### config.mk
export PLATFORM = ihp-sg13g2
export DESIGN_NAME = lcd_text_buffer_flat
export DESIGN_NICKNAME = d
export VERILOG_FILES = /design/src/rtl/lcd_text_buffer_if.sv /design/src/rtl/lcd_text_buffer.sv /design/src/flat_wrapper.sv
export SDC_FILE = /design/constraint.sdc
export NUM_CORES = 1
export LEC_CHECK = 0
export ABC_AREA = 1
export BUFFER_PORTS_ARGS = -buffer_cell sg13g2_buf_2
export CORE_MARGIN = 20
export CORE_UTILIZATION = 35
export DETAILED_ROUTE_END_ITERATION = 16
export GPL_ROUTABILITY_DRIVEN = 0
export GPL_TIMING_DRIVEN = 0
export PLACE_DENSITY = 0.51
export SLEW_MARGIN = 25
export SYNTH_ARGS = -nofsm -noshare
export SYNTH_HDL_FRONTEND = slang
export SYNTH_SLANG_ARGS = --single-unit
### constraint.sdc
create_clock -name clk -period 1.6 [get_ports clk]
set_input_delay 0.32 -clock clk [delete_from_list [all_inputs] [get_ports clk]]
set_output_delay 0.32 -clock clk [all_outputs]
set_load 0.01 [all_outputs]
### src/rtl/lcd_text_buffer_if.sv
// Bus bundle between the game/control logic, the LCD driver and the text buffer.
// The buffer uses the slave modport; the master side issues writes, reads and acks.
interface lcd_text_buffer_if #(
   parameter int COLS = 16
);
   localparam int CW = $clog2(COLS);

   logic          wr_en;
   logic [7:0]    wr_char;
   logic          set_cur;
   logic          cur_row;
   logic [CW-1:0] cur_col;
   logic          clr;
   logic          busy;
   logic          rd_row;
   logic [CW-1:0] rd_col;
   logic [7:0]    rd_data;
   logic          dirty;
   logic          refresh_ack;
   logic          cursor_row;
   logic [CW-1:0] cursor_col;

   modport master (
      output wr_en, wr_char, set_cur, cur_row, cur_col, clr, rd_row, rd_col, refresh_ack,
      input  busy, rd_data, dirty, cursor_row, cursor_col
   );

   modport slave (
      input  wr_en, wr_char, set_cur, cur_row, cur_col, clr, rd_row, rd_col, refresh_ack,
      output busy, rd_data, dirty, cursor_row, cursor_col
   );
endinterface

### src/rtl/lcd_text_buffer.sv
// Two-row character frame buffer feeding a text-LCD driver: cursor write port,
// registered (row, col) read port, self-clearing after reset, dirty/ack refresh flag.
module lcd_text_buffer #(
   parameter int         COLS      = 16,
   parameter logic [7:0] FILL_CHAR = 8'h20
) (
   input logic               clk,
   input logic               resetn,
   lcd_text_buffer_if.slave  bus
);
   localparam int CW    = $clog2(COLS);
   localparam int AW    = CW + 1;
   localparam int DEPTH = 2 * COLS;

   typedef logic [AW-1:0] addr_t;
   typedef enum logic {CLEAR, IDLE} state_t;

   localparam addr_t LAST = addr_t'(DEPTH - 1);

   state_t     state, state_next;
   addr_t      idx, idx_next;
   addr_t      cursor, cursor_next;
   addr_t      wr_addr, cur_target, rd_addr;
   logic       we;
   logic [7:0] wr_data;
   logic       set_dirty;
   logic       dirty;
   logic [7:0] rd_data;
   logic [7:0] mem [DEPTH];

   // Cursor is held as the linear {row, col} index, so +1 gives the row-wrap order for free.
   assign cur_target = {bus.cur_row, bus.cur_col};
   assign rd_addr    = {bus.rd_row, bus.rd_col};

   // NOTE: combinational logic uses blocking '=' and gives every output a default first, so no latch is inferred.
   always_comb begin
      state_next  = state;
      idx_next    = idx;
      cursor_next = cursor;
      we          = 1'b0;
      wr_addr     = cursor;
      wr_data     = bus.wr_char;
      set_dirty   = 1'b0;
      unique case (state)
         CLEAR: begin
            we       = 1'b1;
            wr_addr  = idx;
            wr_data  = FILL_CHAR;
            idx_next = idx + addr_t'(1);
            if (idx == LAST) begin
               state_next  = IDLE;
               set_dirty   = 1'b1;
               cursor_next = '0;
            end
         end
         IDLE: begin
            if (bus.clr) begin
               state_next = CLEAR;
               idx_next   = '0;
            end else if (bus.set_cur && bus.wr_en) begin
               we          = 1'b1;
               wr_addr     = cur_target;
               cursor_next = cur_target + addr_t'(1);
               set_dirty   = 1'b1;
            end else if (bus.set_cur) begin
               cursor_next = cur_target;
            end else if (bus.wr_en) begin
               we          = 1'b1;
               cursor_next = cursor + addr_t'(1);
               set_dirty   = 1'b1;
            end
         end
         default: state_next = CLEAR;
      endcase
   end

   // NOTE: sequential state is updated with non-blocking '<=' only.
   always_ff @(posedge clk or negedge resetn) begin
      if (!resetn) begin
         state   <= CLEAR;
         idx     <= '0;
         cursor  <= '0;
         dirty   <= 1'b0;
         rd_data <= FILL_CHAR;
      end else begin
         state   <= state_next;
         idx     <= idx_next;
         cursor  <= cursor_next;
         dirty   <= set_dirty | (dirty & ~bus.refresh_ack);
         rd_data <= mem[rd_addr];
      end
   end

   // NOTE: the array itself has no reset; the CLEAR sweep after every reset initialises it.
   always_ff @(posedge clk) begin
      if (we) mem[wr_addr] <= wr_data;
   end

   assign bus.busy       = (state == CLEAR);
   assign bus.dirty      = dirty;
   assign bus.rd_data    = rd_data;
   assign bus.cursor_row = cursor[AW-1];
   assign bus.cursor_col = cursor[CW-1:0];
endmodule

### src/flat_wrapper.sv
// flat-port wrapper written by rule: the top's interface ports become plain ports
module lcd_text_buffer_flat 
#(
   parameter int         COLS      = 16,
   parameter logic [7:0] FILL_CHAR = 8'h20
)
  (clk, resetn, bus_wr_en, bus_wr_char, bus_set_cur, bus_cur_row, bus_cur_col, bus_clr, bus_rd_row, bus_rd_col, bus_refresh_ack, bus_busy, bus_rd_data, bus_dirty, bus_cursor_row, bus_cursor_col);
  lcd_text_buffer_if #(.COLS(COLS)) bus_i ();
  input logic clk;
  input logic resetn;
  input wire logic [$bits(bus_i.wr_en)-1:0] bus_wr_en;
  input wire logic [$bits(bus_i.wr_char)-1:0] bus_wr_char;
  input wire logic [$bits(bus_i.set_cur)-1:0] bus_set_cur;
  input wire logic [$bits(bus_i.cur_row)-1:0] bus_cur_row;
  input wire logic [$bits(bus_i.cur_col)-1:0] bus_cur_col;
  input wire logic [$bits(bus_i.clr)-1:0] bus_clr;
  input wire logic [$bits(bus_i.rd_row)-1:0] bus_rd_row;
  input wire logic [$bits(bus_i.rd_col)-1:0] bus_rd_col;
  input wire logic [$bits(bus_i.refresh_ack)-1:0] bus_refresh_ack;
  output wire logic [$bits(bus_i.busy)-1:0] bus_busy;
  output wire logic [$bits(bus_i.rd_data)-1:0] bus_rd_data;
  output wire logic [$bits(bus_i.dirty)-1:0] bus_dirty;
  output wire logic [$bits(bus_i.cursor_row)-1:0] bus_cursor_row;
  output wire logic [$bits(bus_i.cursor_col)-1:0] bus_cursor_col;
  assign bus_i.wr_en = bus_wr_en;
  assign bus_i.wr_char = bus_wr_char;
  assign bus_i.set_cur = bus_set_cur;
  assign bus_i.cur_row = bus_cur_row;
  assign bus_i.cur_col = bus_cur_col;
  assign bus_i.clr = bus_clr;
  assign bus_i.rd_row = bus_rd_row;
  assign bus_i.rd_col = bus_rd_col;
  assign bus_i.refresh_ack = bus_refresh_ack;
  assign bus_busy = bus_i.busy;
  assign bus_rd_data = bus_i.rd_data;
  assign bus_dirty = bus_i.dirty;
  assign bus_cursor_row = bus_i.cursor_row;
  assign bus_cursor_col = bus_i.cursor_col;
  lcd_text_buffer #(.COLS(COLS), .FILL_CHAR(FILL_CHAR)) u_core (.clk(clk), .resetn(resetn), .bus(bus_i));
endmodule
### Yosys cells after proc, flatten, opt, wreduce, memory -nomap -nowiden

Memory sizes are Yosys's and may differ from the RTL's. A register that Yosys moved wholly into a read port is not among the register bits.
Index checks and enable logic that the tools add are counted.

* flip-flop bits (word level): 12
* bits in latches: 0
* bits in writable memories: 256
* ROM bits: 0
* input port bits: 24
* output and inout port bits: 15
* word-level logic and storage cells: 43
* memories: 1

* $add $sub $neg: 3
* $mul: 0
* divide/modulo/power cells: 0
* order comparisons: 0
* eq/ne operators: 5
* shift-type cells: 0
* multiplexer cells: 23
* bitwise operators: 4
* reduce and logical (&&, ||, !) cells: 3

Memory list
* u_core.mem: words 32, bits a word 8, read ports 1, clocked after memory_dff 1, write ports 1, RTL line lcd_text_buffer.sv:29 `logic [7:0] mem [DEPTH];`

Operators by type and width (count)
* $mux W5: 8
* $pmux W5 S2: 3
* $add A5 B1 Y5 const B: 3
* $mux W1: 8
* $mux W8: 1
* $pmux W1 S2: 3
* $eq A5 B5 Y1 const B: 1
* $ne A2 B2 Y1 const B: 2
* $ne A4 B4 Y1 const B: 1
* $reduce_and A3 Y1: 1
* $ne A2 B1 Y1 const B: 1
* $not A1 Y1: 2
* $and A1 B1 Y1: 1
* $logic_and A1 B1 Y1: 1
* $logic_not A1 Y1: 1
* $or A1 B1 Y1: 1

### Longest topological paths before layout

Gate-level depths: netlist of run 1.

* depth after elaboration: 7
* mapped depth: 14
* depth with buffers taken out: 10

### Worst setup path before layout of run 1

No wires, ideal clock.

* kind: in2reg
* start: input bus_clr
* end: memory u_core.mem[20][3]
* arrival: 1.241 ns
* required time: 1.482 ns
* slack: 0.241 ns
* stages on the path: 13
* cells stage by stage: buf_8 inv_8 nand3_1 buf_4 nand2_1 nand3_1 nand2_2 nor2b_1 buf_8 buf_16 buf_8 nand3_1 nand2_1

* word-level cells in the longest chain between the ends: 4

Ends and longest elaborated chain
* start: declaration: RTL line flat_wrapper.sv:16 `input wire logic [$bits(bus_i.clr)-1:0] bus_clr;`
* $mux W1: RTL line lcd_text_buffer.sv:57 `if (bus.clr) begin`
* $pmux W1 S2: RTL line lcd_text_buffer.sv:44 `unique case (state)`
* $mux W1: RTL line lcd_text_buffer.sv:96 `if (we) mem[wr_addr] <= wr_data;`
* $mux W1 (implied by the code): RTL line lcd_text_buffer.sv:96
* end: declaration: RTL line lcd_text_buffer.sv:29

Several ways; a longest one is shown, not always the timed one.

==> reports/metrics.cfg, run 1 <==
[setup_path]
arrival_ns=1.76
worstPathRequired_ns=1.74
critPathTopFamily=buffers and inverters
path_buf_inv=7
crit_path_max_fanout=8
r2r_slack_ns=0.08
crit_chain=buf_1, buf_2, buf_2, buf_4, buf_8, buf_2, buf_8, o21ai_1, nand3_1, nand3_1, nand3_1, nand2_2
timing.rr.end=u_core.mem[12][3]
cp_slowest_stage_delay_ns=0.28
crit_path_top_delay_cell=nand3_1
reg2reg_from=u_core.state
startpoint_type=input port
worstSetupPathType=input port to flop
endpoint_kind=flop
ff2ff_path_depth=15

[layout]
area_growth_pct=25.18
fill_cells=4844
diodes=0
multi_input_area_um2=11410
nets=2431
regArea_um2=13520
final_common_cell=nand2_1
instances_no_fill=2411
postLayoutCoreUtil=0.4476
final_cell_mix=nand2_1, nand3_1, dfrbpq_1
drive_gt1_frac=0.1605

[pwr]
power.share.switching=0.3027
power_density_nw_per_um2=974.0
irDropWorstVdd_v=0.02756
share_seq_of_total_power=0.432
p_int_uw=23550
power_frac_comb=0.367
leakage_uw=2.869
clkPwrFrac=0.201
power.total_uw=33780
p_sw_uw=10230

[timing]
hold_viol=0
tightest_slew_ns=0.3949
period_share=1.012
fin_skew_ns=0.009003
period_minus_slack_ns=1.619
max_slew_margin=0.8425
setup_viol=1
drv_fanout=0
fin_ws_ns=-0.01868
hold-worst-slack_ns=0.2633
fmaxAchievable_mhz=617.8
drv_slew=0
setup-tns-final_ns=-0.01868

[drt]
vias=14790
wl_metal3_um=44080
drt-metal2-wl_um=43170
routed-wl-metal4_um=6978
ant_nets=0
routed_wl_um=94740
dr.pass1.iters=4
wl_per_cell_um=39.29
first_iter_violations=1194
avgViaCountPerCell=6.136
drc=0

[synthesis]
synth_ff_type=dfrbpq_1
avgSynthCellArea_um2=14.52
netlist_area_um2=27710
synth.distinct_cells=30
ys.warnings.count=1
syn_inst=1908
ys_seq_area_frac=0.4880
ys_seq_elements=276

[job]
drv_cap=0

[place]
hpwlAfterDp_um=73700
portBuffers=32
placedCellCount=2340

[floorplan]
initial_core_util=0.3576
coreArea_um2=77480
row_count=73
die_w_um=321.4
chipHeight_um=321.4
pin_count=39
dieArea_um2=103300
nWellTaps=0

[grt]
grt_max_degree=9
grt_usage=0.1183
grt_antenna_before_repair=0
gr-total-overflow=0
grt_pass1_wl_um=129200
grt_pass1_vias=14430

[worst_hold_path]
hold_start=bus_refresh_ack
min_path_type=input port to flop
min_path_cells=3
min_to=u_core.bus.dirty

[clocking]
clk_pin_slew_worst_paths_ns=0.03
cts_root_buffer=buf_16
cts.sinks=276
ctsHoldBuffers=0
clock_latency_ns=0.27
cts_max_level=3
clock_path_buffers=3
cts_tree=built
numCtsBuffers=44

[outcome]
violations=setup timing
status=finished with violations

==> state kept, by name, indices dropped and copies added (netlist names) <==
signal              flops
u_core.bus.dirty        1
u_core.bus.rd_data      8
u_core.cursor           5
u_core.idx              5
u_core.mem            256
u_core.state            1
==> area by class of cell <==
type / count / share of cell area
timing repair buffer: 198 / 0.07727
buffer: 150 / 0.06654
inverter: 120 / 0.01951
multi-input combinational: 1361 / 0.3288
clock buffer: 49 / 0.06408
tie: 256 / 0.05357
clock inverter: 1 / 0.0003139
sequential: 276 / 0.3899
==> tightest hold or removal path: stages <==
cell      delay [ns]
buf_2           0.05
nand2b_1        0.06
nand3_1         0.07
==> how the worst max path moves through the flow <==
| stage | slack, ns | cells after the start | from | end |
|---|---|---|---|---|
| after floorplan | 0.24 | 13 | bus_clr | u_core.mem[20][3] |
| after global placement | -0.37 | 9 | bus_rd_col[0] | u_core.bus.rd_data[0] |
| after detailed placement | -1.49 | 16 | bus_set_cur | u_core.mem[10][1] |
| after CTS | 0.0007 | 15 | u_core.state | u_core.mem[26][3] |
| after global routing | -0.003 | 13 | u_core.state | u_core.mem[23][5] |
| final | -0.02 | 12 | bus_rd_col[2] | u_core.bus.rd_data[1] |
==> layer usage <==
metal / global-route usage / vias to the layer above / part of all wire
Metal5: 0.001097 / - / 0.0054
Metal2: 0.2696 / 6972 / 0.46
Metal4: 0.01086 / 34 / 0.074
Metal1: - / 7161 / -
Metal3: 0.1992 / 626 / 0.47
==> what timing repair did <==
item | 4_1_cts | 5_1_grt
setup buffers | 9 | 12
gates resized for setup | 201 | 96
setup endpoints to repair | 264 | 249
gates cloned | 0 | 0
pin swaps | 12 | 23
==> cell usage after synthesis, types with 3 or more instances <==
cell | instances | area (um2)
nand3_1 | 385 | 3493
nand2_1 | 620 | 4500
buf_8 | 37 | 872.7
nor3_1 | 4 | 36.29
nor2_2 | 3 | 32.66
a21oi_2 | 3 | 43.55
nor2b_1 | 5 | 45.36
buf_4 | 16 | 232.2
nand2b_1 | 62 | 562.5
o21ai_1 | 106 | 961.6
a21oi_1 | 103 | 934.4
dfrbpq_1 | 276 | 13520
nor2_1 | 20 | 145.2
buf_1 | 68 | 493.5
inv_1 | 117 | 636.9
buf_2 | 20 | 181.4
buf_16 | 9 | 408.2
nand2_2 | 37 | 402.8
==> stage by stage <==
| stage | instance area [um2] | setup slack [ns] |
|---|---|---|
| floorplan | 29560 | 0.2405 |
| global placement | 29850 | -0.3701 |
| detailed placement | 30900 | -1.491 |
| CTS | 34010 | 0.0007291 |
| global route | 34680 | -0.003156 |
| finish | 34680 | -0.01868 |
==> kinds of logic (layout without fill, tap and decap cells) <==
family,count (synthesis),in the layout,synth area share
AOI/OAI and AO/OA,216,216,0.07170
DFF,276,276,0.4880
other,1,256,0.0002619
buffers and inverters,270,518,0.1033
and+or+nand+nor,1144,1144,0.3363
xor gates and xnor gates,1,1,0.0005239
==> power groups by stage <==
stage               clock network, uW  registers, uW  logic (uW)
floorplan                           0          14200        6430
global placement                    0          14600        9330
detailed placement                  0          14700       10400
CTS                              6790          14600       11500
global route                     7040          14800       13200
finish                           6780          14600       12400
No activity file was read; power rests on OpenSTA's default activity.
==> inputs of run 2 (changes only) <==
--- a/config.mk
+++ b/config.mk
@@ -13,6 +13,7 @@
 export GPL_ROUTABILITY_DRIVEN = 0
 export GPL_TIMING_DRIVEN = 0
 export PLACE_DENSITY = 0.51
+export SKIP_LAST_GASP = 1
 export SLEW_MARGIN = 25
 export SYNTH_ARGS = -nofsm -noshare
 export SYNTH_HDL_FRONTEND = slang
==> run 2 against run 1 <==
Against the previous run: the run still ends with setup timing unresolved; critical endpoint unchanged; critical path type unchanged; first-iteration DRC count grew 4.4%; final cell count is the same; die area is the same; largest power group unchanged; power is essentially flat.
==> reports/metrics.cfg, run 2 (synthesized netlist as in run 1, its figures left out) <==
[outcome]
status=finished with violations
violations=setup timing

[timing]
max_slew_margin=0.8399
fmaxAchievable_mhz=618.9
drv_fanout=0
drv_slew=0
period_minus_slack_ns=1.616
setup_viol=1
hold_viol=0
fin_skew_ns=0.008336
tightest_slew_ns=0.4014
setup-tns-final_ns=-0.01567
fin_ws_ns=-0.01567
period_share=1.010

[layout]
final_common_cell=nand2_1
postLayoutCoreUtil=0.4476
largest_reg_flops=256
drive_gt1_frac=0.1605
area_growth_pct=25.18
diodes=0
nets=2431
final_cell_mix=nand2_1, nand3_1, dfrbpq_1
top_register=u_core.mem
top_regs=u_core.mem x256, u_core.bus.rd_data x8

[setup_path]
endpoint_kind=flop
worstSetupPathType=input port to flop
arrival_ns=1.76
startpoint_type=input port
worstPathRequired_ns=1.74
r2r_slack_ns=0.07
ff2ff_path_depth=15
crit_path_max_fanout=8

[drt]
first_iter_violations=1247
wl_per_cell_um=39.35
avgViaCountPerCell=6.168
ant_nets=0
drc=0
vias=14870
routed_wl_um=94880
dr.pass1.iters=5

[worst_hold_path]
min_path_type=input port to flop
min_path_cells=3

[clocking]
cts_tree=built
ctsHoldBuffers=0
cts_root_buffer=buf_16
numCtsBuffers=44
cts_max_level=3
clock_latency_ns=0.27
cts.sinks=276
clk_pin_slew_worst_paths_ns=0.03
clock_path_buffers=3

[pwr]
p_int_uw=23550
power_frac_comb=0.367
power_density_nw_per_um2=974.8
irDropWorstVdd_v=0.02774
clkPwrFrac=0.200
leakage_uw=2.869
power.share.switching=0.3033
share_seq_of_total_power=0.432
power.total_uw=33810
p_sw_uw=10250

[grt]
grt_max_degree=9
gr-total-overflow=0
grt_antenna_before_repair=0
grt_usage=0.1183
grt_pass1_wl_um=129200
grt_pass1_vias=14430

[floorplan]
dieArea_um2=103300
die_w_um=321.4
chipHeight_um=321.4
pin_count=39
nWellTaps=0
initial_core_util=0.3576
row_count=73
coreArea_um2=77480

[job]
drv_cap=0

[place]
portBuffers=32
place_ws_ns=-1.491
hpwlAfterDp_um=73700

-- run 2: critical path: stages --
cell	delay (ns)
buf_1	0.07
buf_1	0.14
buf_4	0.17
buf_1	0.17
buf_2	0.24
nand3_1	0.14
nand3_1	0.09
nand3_1	0.20
nand2_1	0.08
nand2_1	0.07
nand2_2	0.06
-- run 2: per-stage QoR --
stage	instances	cell area (um2)	hold slack [ns]
6_report	2411	34680	0.2643
5_1_grt	2411	34680	0.2461
4_1_cts	2399	34000	0.2203
3_5_place_dp	2340	30900	0.2774
3_3_place_gp	2195	29850	0.2734
2_1_floorplan	2163	29560	0.2607
-- run 2: timing repair --
action	in CTS	in global routing
endpoints found under the setup margin	264	249
cloned	0	0
resized for setup	200	97
setup buffers	9	12
pin swaps	12	24
-- run 2: power groups by stage --
stage               Combinational [uW]  Sequential [uW]  Clock, uW
floorplan                         6430            14200          0
global placement                  9330            14600          0
detailed placement               10400            14700          0
CTS                              11500            14600       6790
global route                     13200            14800       7040
finish                           12400            14600       6780
-- run 2: final cells by class --
class	count	area (um2)
clock inverter	1	10.89
fill	4844	42800
multi-input combinational	1361	11410
inverter	120	676.8
sequential	276	13520
buffer	150	2308
tie	256	1858
timing repair buffer	198	2680
clock buffer	49	2223
-- run 2: per-layer routing --
metal	share of wire	global-route usage	routed length (um)
Metal2	0.46	0.2696	43920
Metal3	0.47	0.1992	44240
Metal4	0.067	0.01086	6376
Metal5	0.0035	0.001097	335
-- run 2: worst paths after layout --
check / start / end
hold reg to reg: u_core.mem[29][6] / u_core.mem[29][6]
hold / removal: bus_refresh_ack / u_core.bus.dirty
max in group asynchronous: resetn / u_core.bus.rd_data[0]
setup reg to reg: u_core.state / u_core.mem[12][3]
min in group asynchronous: resetn / u_core.bus.rd_data[3]
setup / recovery: bus_rd_col[0] / u_core.bus.rd_data[1]
==> inputs of run 3 (changes only) <==
--- a/config.mk
+++ b/config.mk
@@ -13,6 +13,7 @@
 export GPL_ROUTABILITY_DRIVEN = 0
 export GPL_TIMING_DRIVEN = 0
 export PLACE_DENSITY = 0.51
+export REMOVE_ABC_BUFFERS = 1
 export SKIP_LAST_GASP = 1
 export SLEW_MARGIN = 25
 export SYNTH_ARGS = -nofsm -noshare
==> constraint.sdc (replaced) <==
create_clock -name clk -period 1.7 [get_ports clk]
set_input_delay 0.34 -clock clk [delete_from_list [all_inputs] [get_ports clk]]
set_output_delay 0.34 -clock clk [all_outputs]
set_load 0.01 [all_outputs]
==> run 3 against run 2 <==
Against the previous run: register-to-register slack gained 0.03 ns; clock power decreased by 6.6%; first-iteration DRC count fell by 43%; largest power group unchanged; wire length shrank 28%; combinational power down 30%; global-route usage down 3.2 points; worst hold slack improved by 0.017 ns; sequential power shrank 7%; non-clock buffer count down 10; via count decreased by 8.3%; the run now ends clean.
==> reports/metrics.cfg, run 3 (synthesized netlist as in run 1, its figures left out) <==
[outcome]
status=completed

[setup_path]
reg2reg_from=u_core.state
worstSetupPathType=input port to flop
crit_end=u_core.bus.rd_data[7]
arrival_ns=1.77
r2r_slack_ns=0.10
timing.rr.end=u_core.mem[25][0]
startpoint_type=input port
ff2ff_path_depth=14
crit_path_max_fanout=8
endpoint_kind=flop
startpoint=bus_rd_col[1]
worstPathRequired_ns=1.85

[timing]
period_minus_slack_ns=1.622
hold_viol=0
drv_fanout=0
fmaxAchievable_mhz=616.5
setup_viol=0
period_share=0.9541
max_slew_margin=0.8593
tightest_slew_ns=0.3528
drv_slew=0
fin_skew_ns=0.004785
setup-tns-final_ns=0

[floorplan]
pin_count=39
coreArea_um2=77480
initial_core_util=0.3576
die_w_um=321.4
chipHeight_um=321.4
row_count=73
dieArea_um2=103300
nWellTaps=0

[layout]
regArea_um2=13520
multi_input_area_um2=11390
top_register=u_core.mem
drive_gt1_frac=0.1420
area_growth_pct=21.33
final_cell_mix=nand2_1, nand3_1, dfrbpq_1
diodes=0
largest_reg_flops=256
nets=2421
top_regs=u_core.mem x256, u_core.bus.rd_data x8
fill_cells=4813
final_common_cell=nand2_1
final_area_um2=33620

[drt]
routed-wl-metal4_um=1948
vias=13640
avgViaCountPerCell=5.680
routed_wl_um=68440
wl_metal3_um=31520
first_iter_violations=713
dr.max_layer_used=Metal5
wl_per_cell_um=28.50
dr.pass1.iters=5
ant_nets=0
drt-metal2-wl_um=34940
drc=0

[clocking]
clk_pin_slew_worst_paths_ns=0.02
numCtsBuffers=44
cts_tree=built
clock_path_buffers=3
cts_max_level=3
ctsHoldBuffers=0
cts_root_buffer=buf_16
clock_latency_ns=0.27
cts.sinks=276

[pwr]
leakage_uw=2.914
power_density_nw_per_um2=851.3
irDropWorstVdd_v=0.03179

[grt]
grt_usage=0.08607
grt_antenna_before_repair=0
grt_pass1_vias=13930
grt_max_degree=9
grt_pass1_wl_um=101900
gr-total-overflow=0

[worst_hold_path]
min_path_type=flop to flop

[job]
drv_cap=0

[place]
hpwlAfterDp_um=50690
placed_area_um2=29390
portBuffers=38

run 3: cell types whose count changed in the layout (fill, tap and decap cells not counted), moves of 3 or more:
cell    delta
buf_8     -25
buf_1     +33
buf_16    -16
nor2_2     -3
buf_4      +5
buf_2      -7
nor2_1     +3
run 3: report_power, final:
group | switching (uW) | internal [uW] | total (uW)
Combinational | 5030 | 3680 | 8710
Clock | 2130 | 4200 | 6330
Sequential | 876 | 12700 | 13600
run 3: stage by stage:
stage | utilization | worst slack, ns | std cells | power (uW) | hold WS, ns
after detailed placement | 0.3793 | -1.159 | 2282 | 20370 | 0.2769
after CTS | 0.4273 | -0.02519 | 2389 | 28090 | 0.2447
after global routing | 0.4339 | -0.01050 | 2401 | 29940 | 0.2578
final | 0.4339 | 0.07795 | 2401 | 28620 | 0.2816
after global placement | 0.3577 | -3.653 | 2051 | 18330 | 0.2736
after floorplan | - | -1.124 | 2013 | 17000 | 0.2607
run 3: layout make-up:
class,count,area share
clock buffers,49,0.06612
multi-input cells,1361,0.3389
repair buffers,338,0.1166
tie cells,256,0.05527
flip-flops and latches,276,0.4023
clock inverters,1,0.0003238
inverters,120,0.02051
run 3: per-layer routing:
metal   GRT usage  vias to the layer above
Metal5          0                        -
Metal3     0.1446                      250
Metal4   0.001989                        2
Metal1          -                     7122
Metal2     0.2035                     6263
run 3: worst min path at each step:
stage | startpoint | endpoint | cells after the start
floorplan | u_core.idx[4] | u_core.idx[4] | 1
global placement | u_core.mem[2][2] | u_core.mem[2][2] | 2
detailed placement | u_core.mem[26][1] | u_core.mem[26][1] | 2
CTS | bus_refresh_ack | u_core.bus.dirty | 3
global route | bus_refresh_ack | u_core.bus.dirty | 3
finish | u_core.mem[14][0] | u_core.mem[14][0] | 2
run 3: worst max-delay path, stage by stage:
cell	delay, ns
buf_2	0.10
buf_2	0.17
buf_4	0.16
buf_2	0.15
buf_2	0.16
buf_2	0.15
a21oi_1	0.08
o21ai_1	0.06
nand3_1	0.17
nand3_1	0.09
nand3_1	0.08
nand2_1	0.05
run 3: repair_timing:
item	in CTS	in global routing
pin swaps	17	9
gates resized for setup	219	63
setup buffers	65	12
endpoints found under the setup margin	273	259
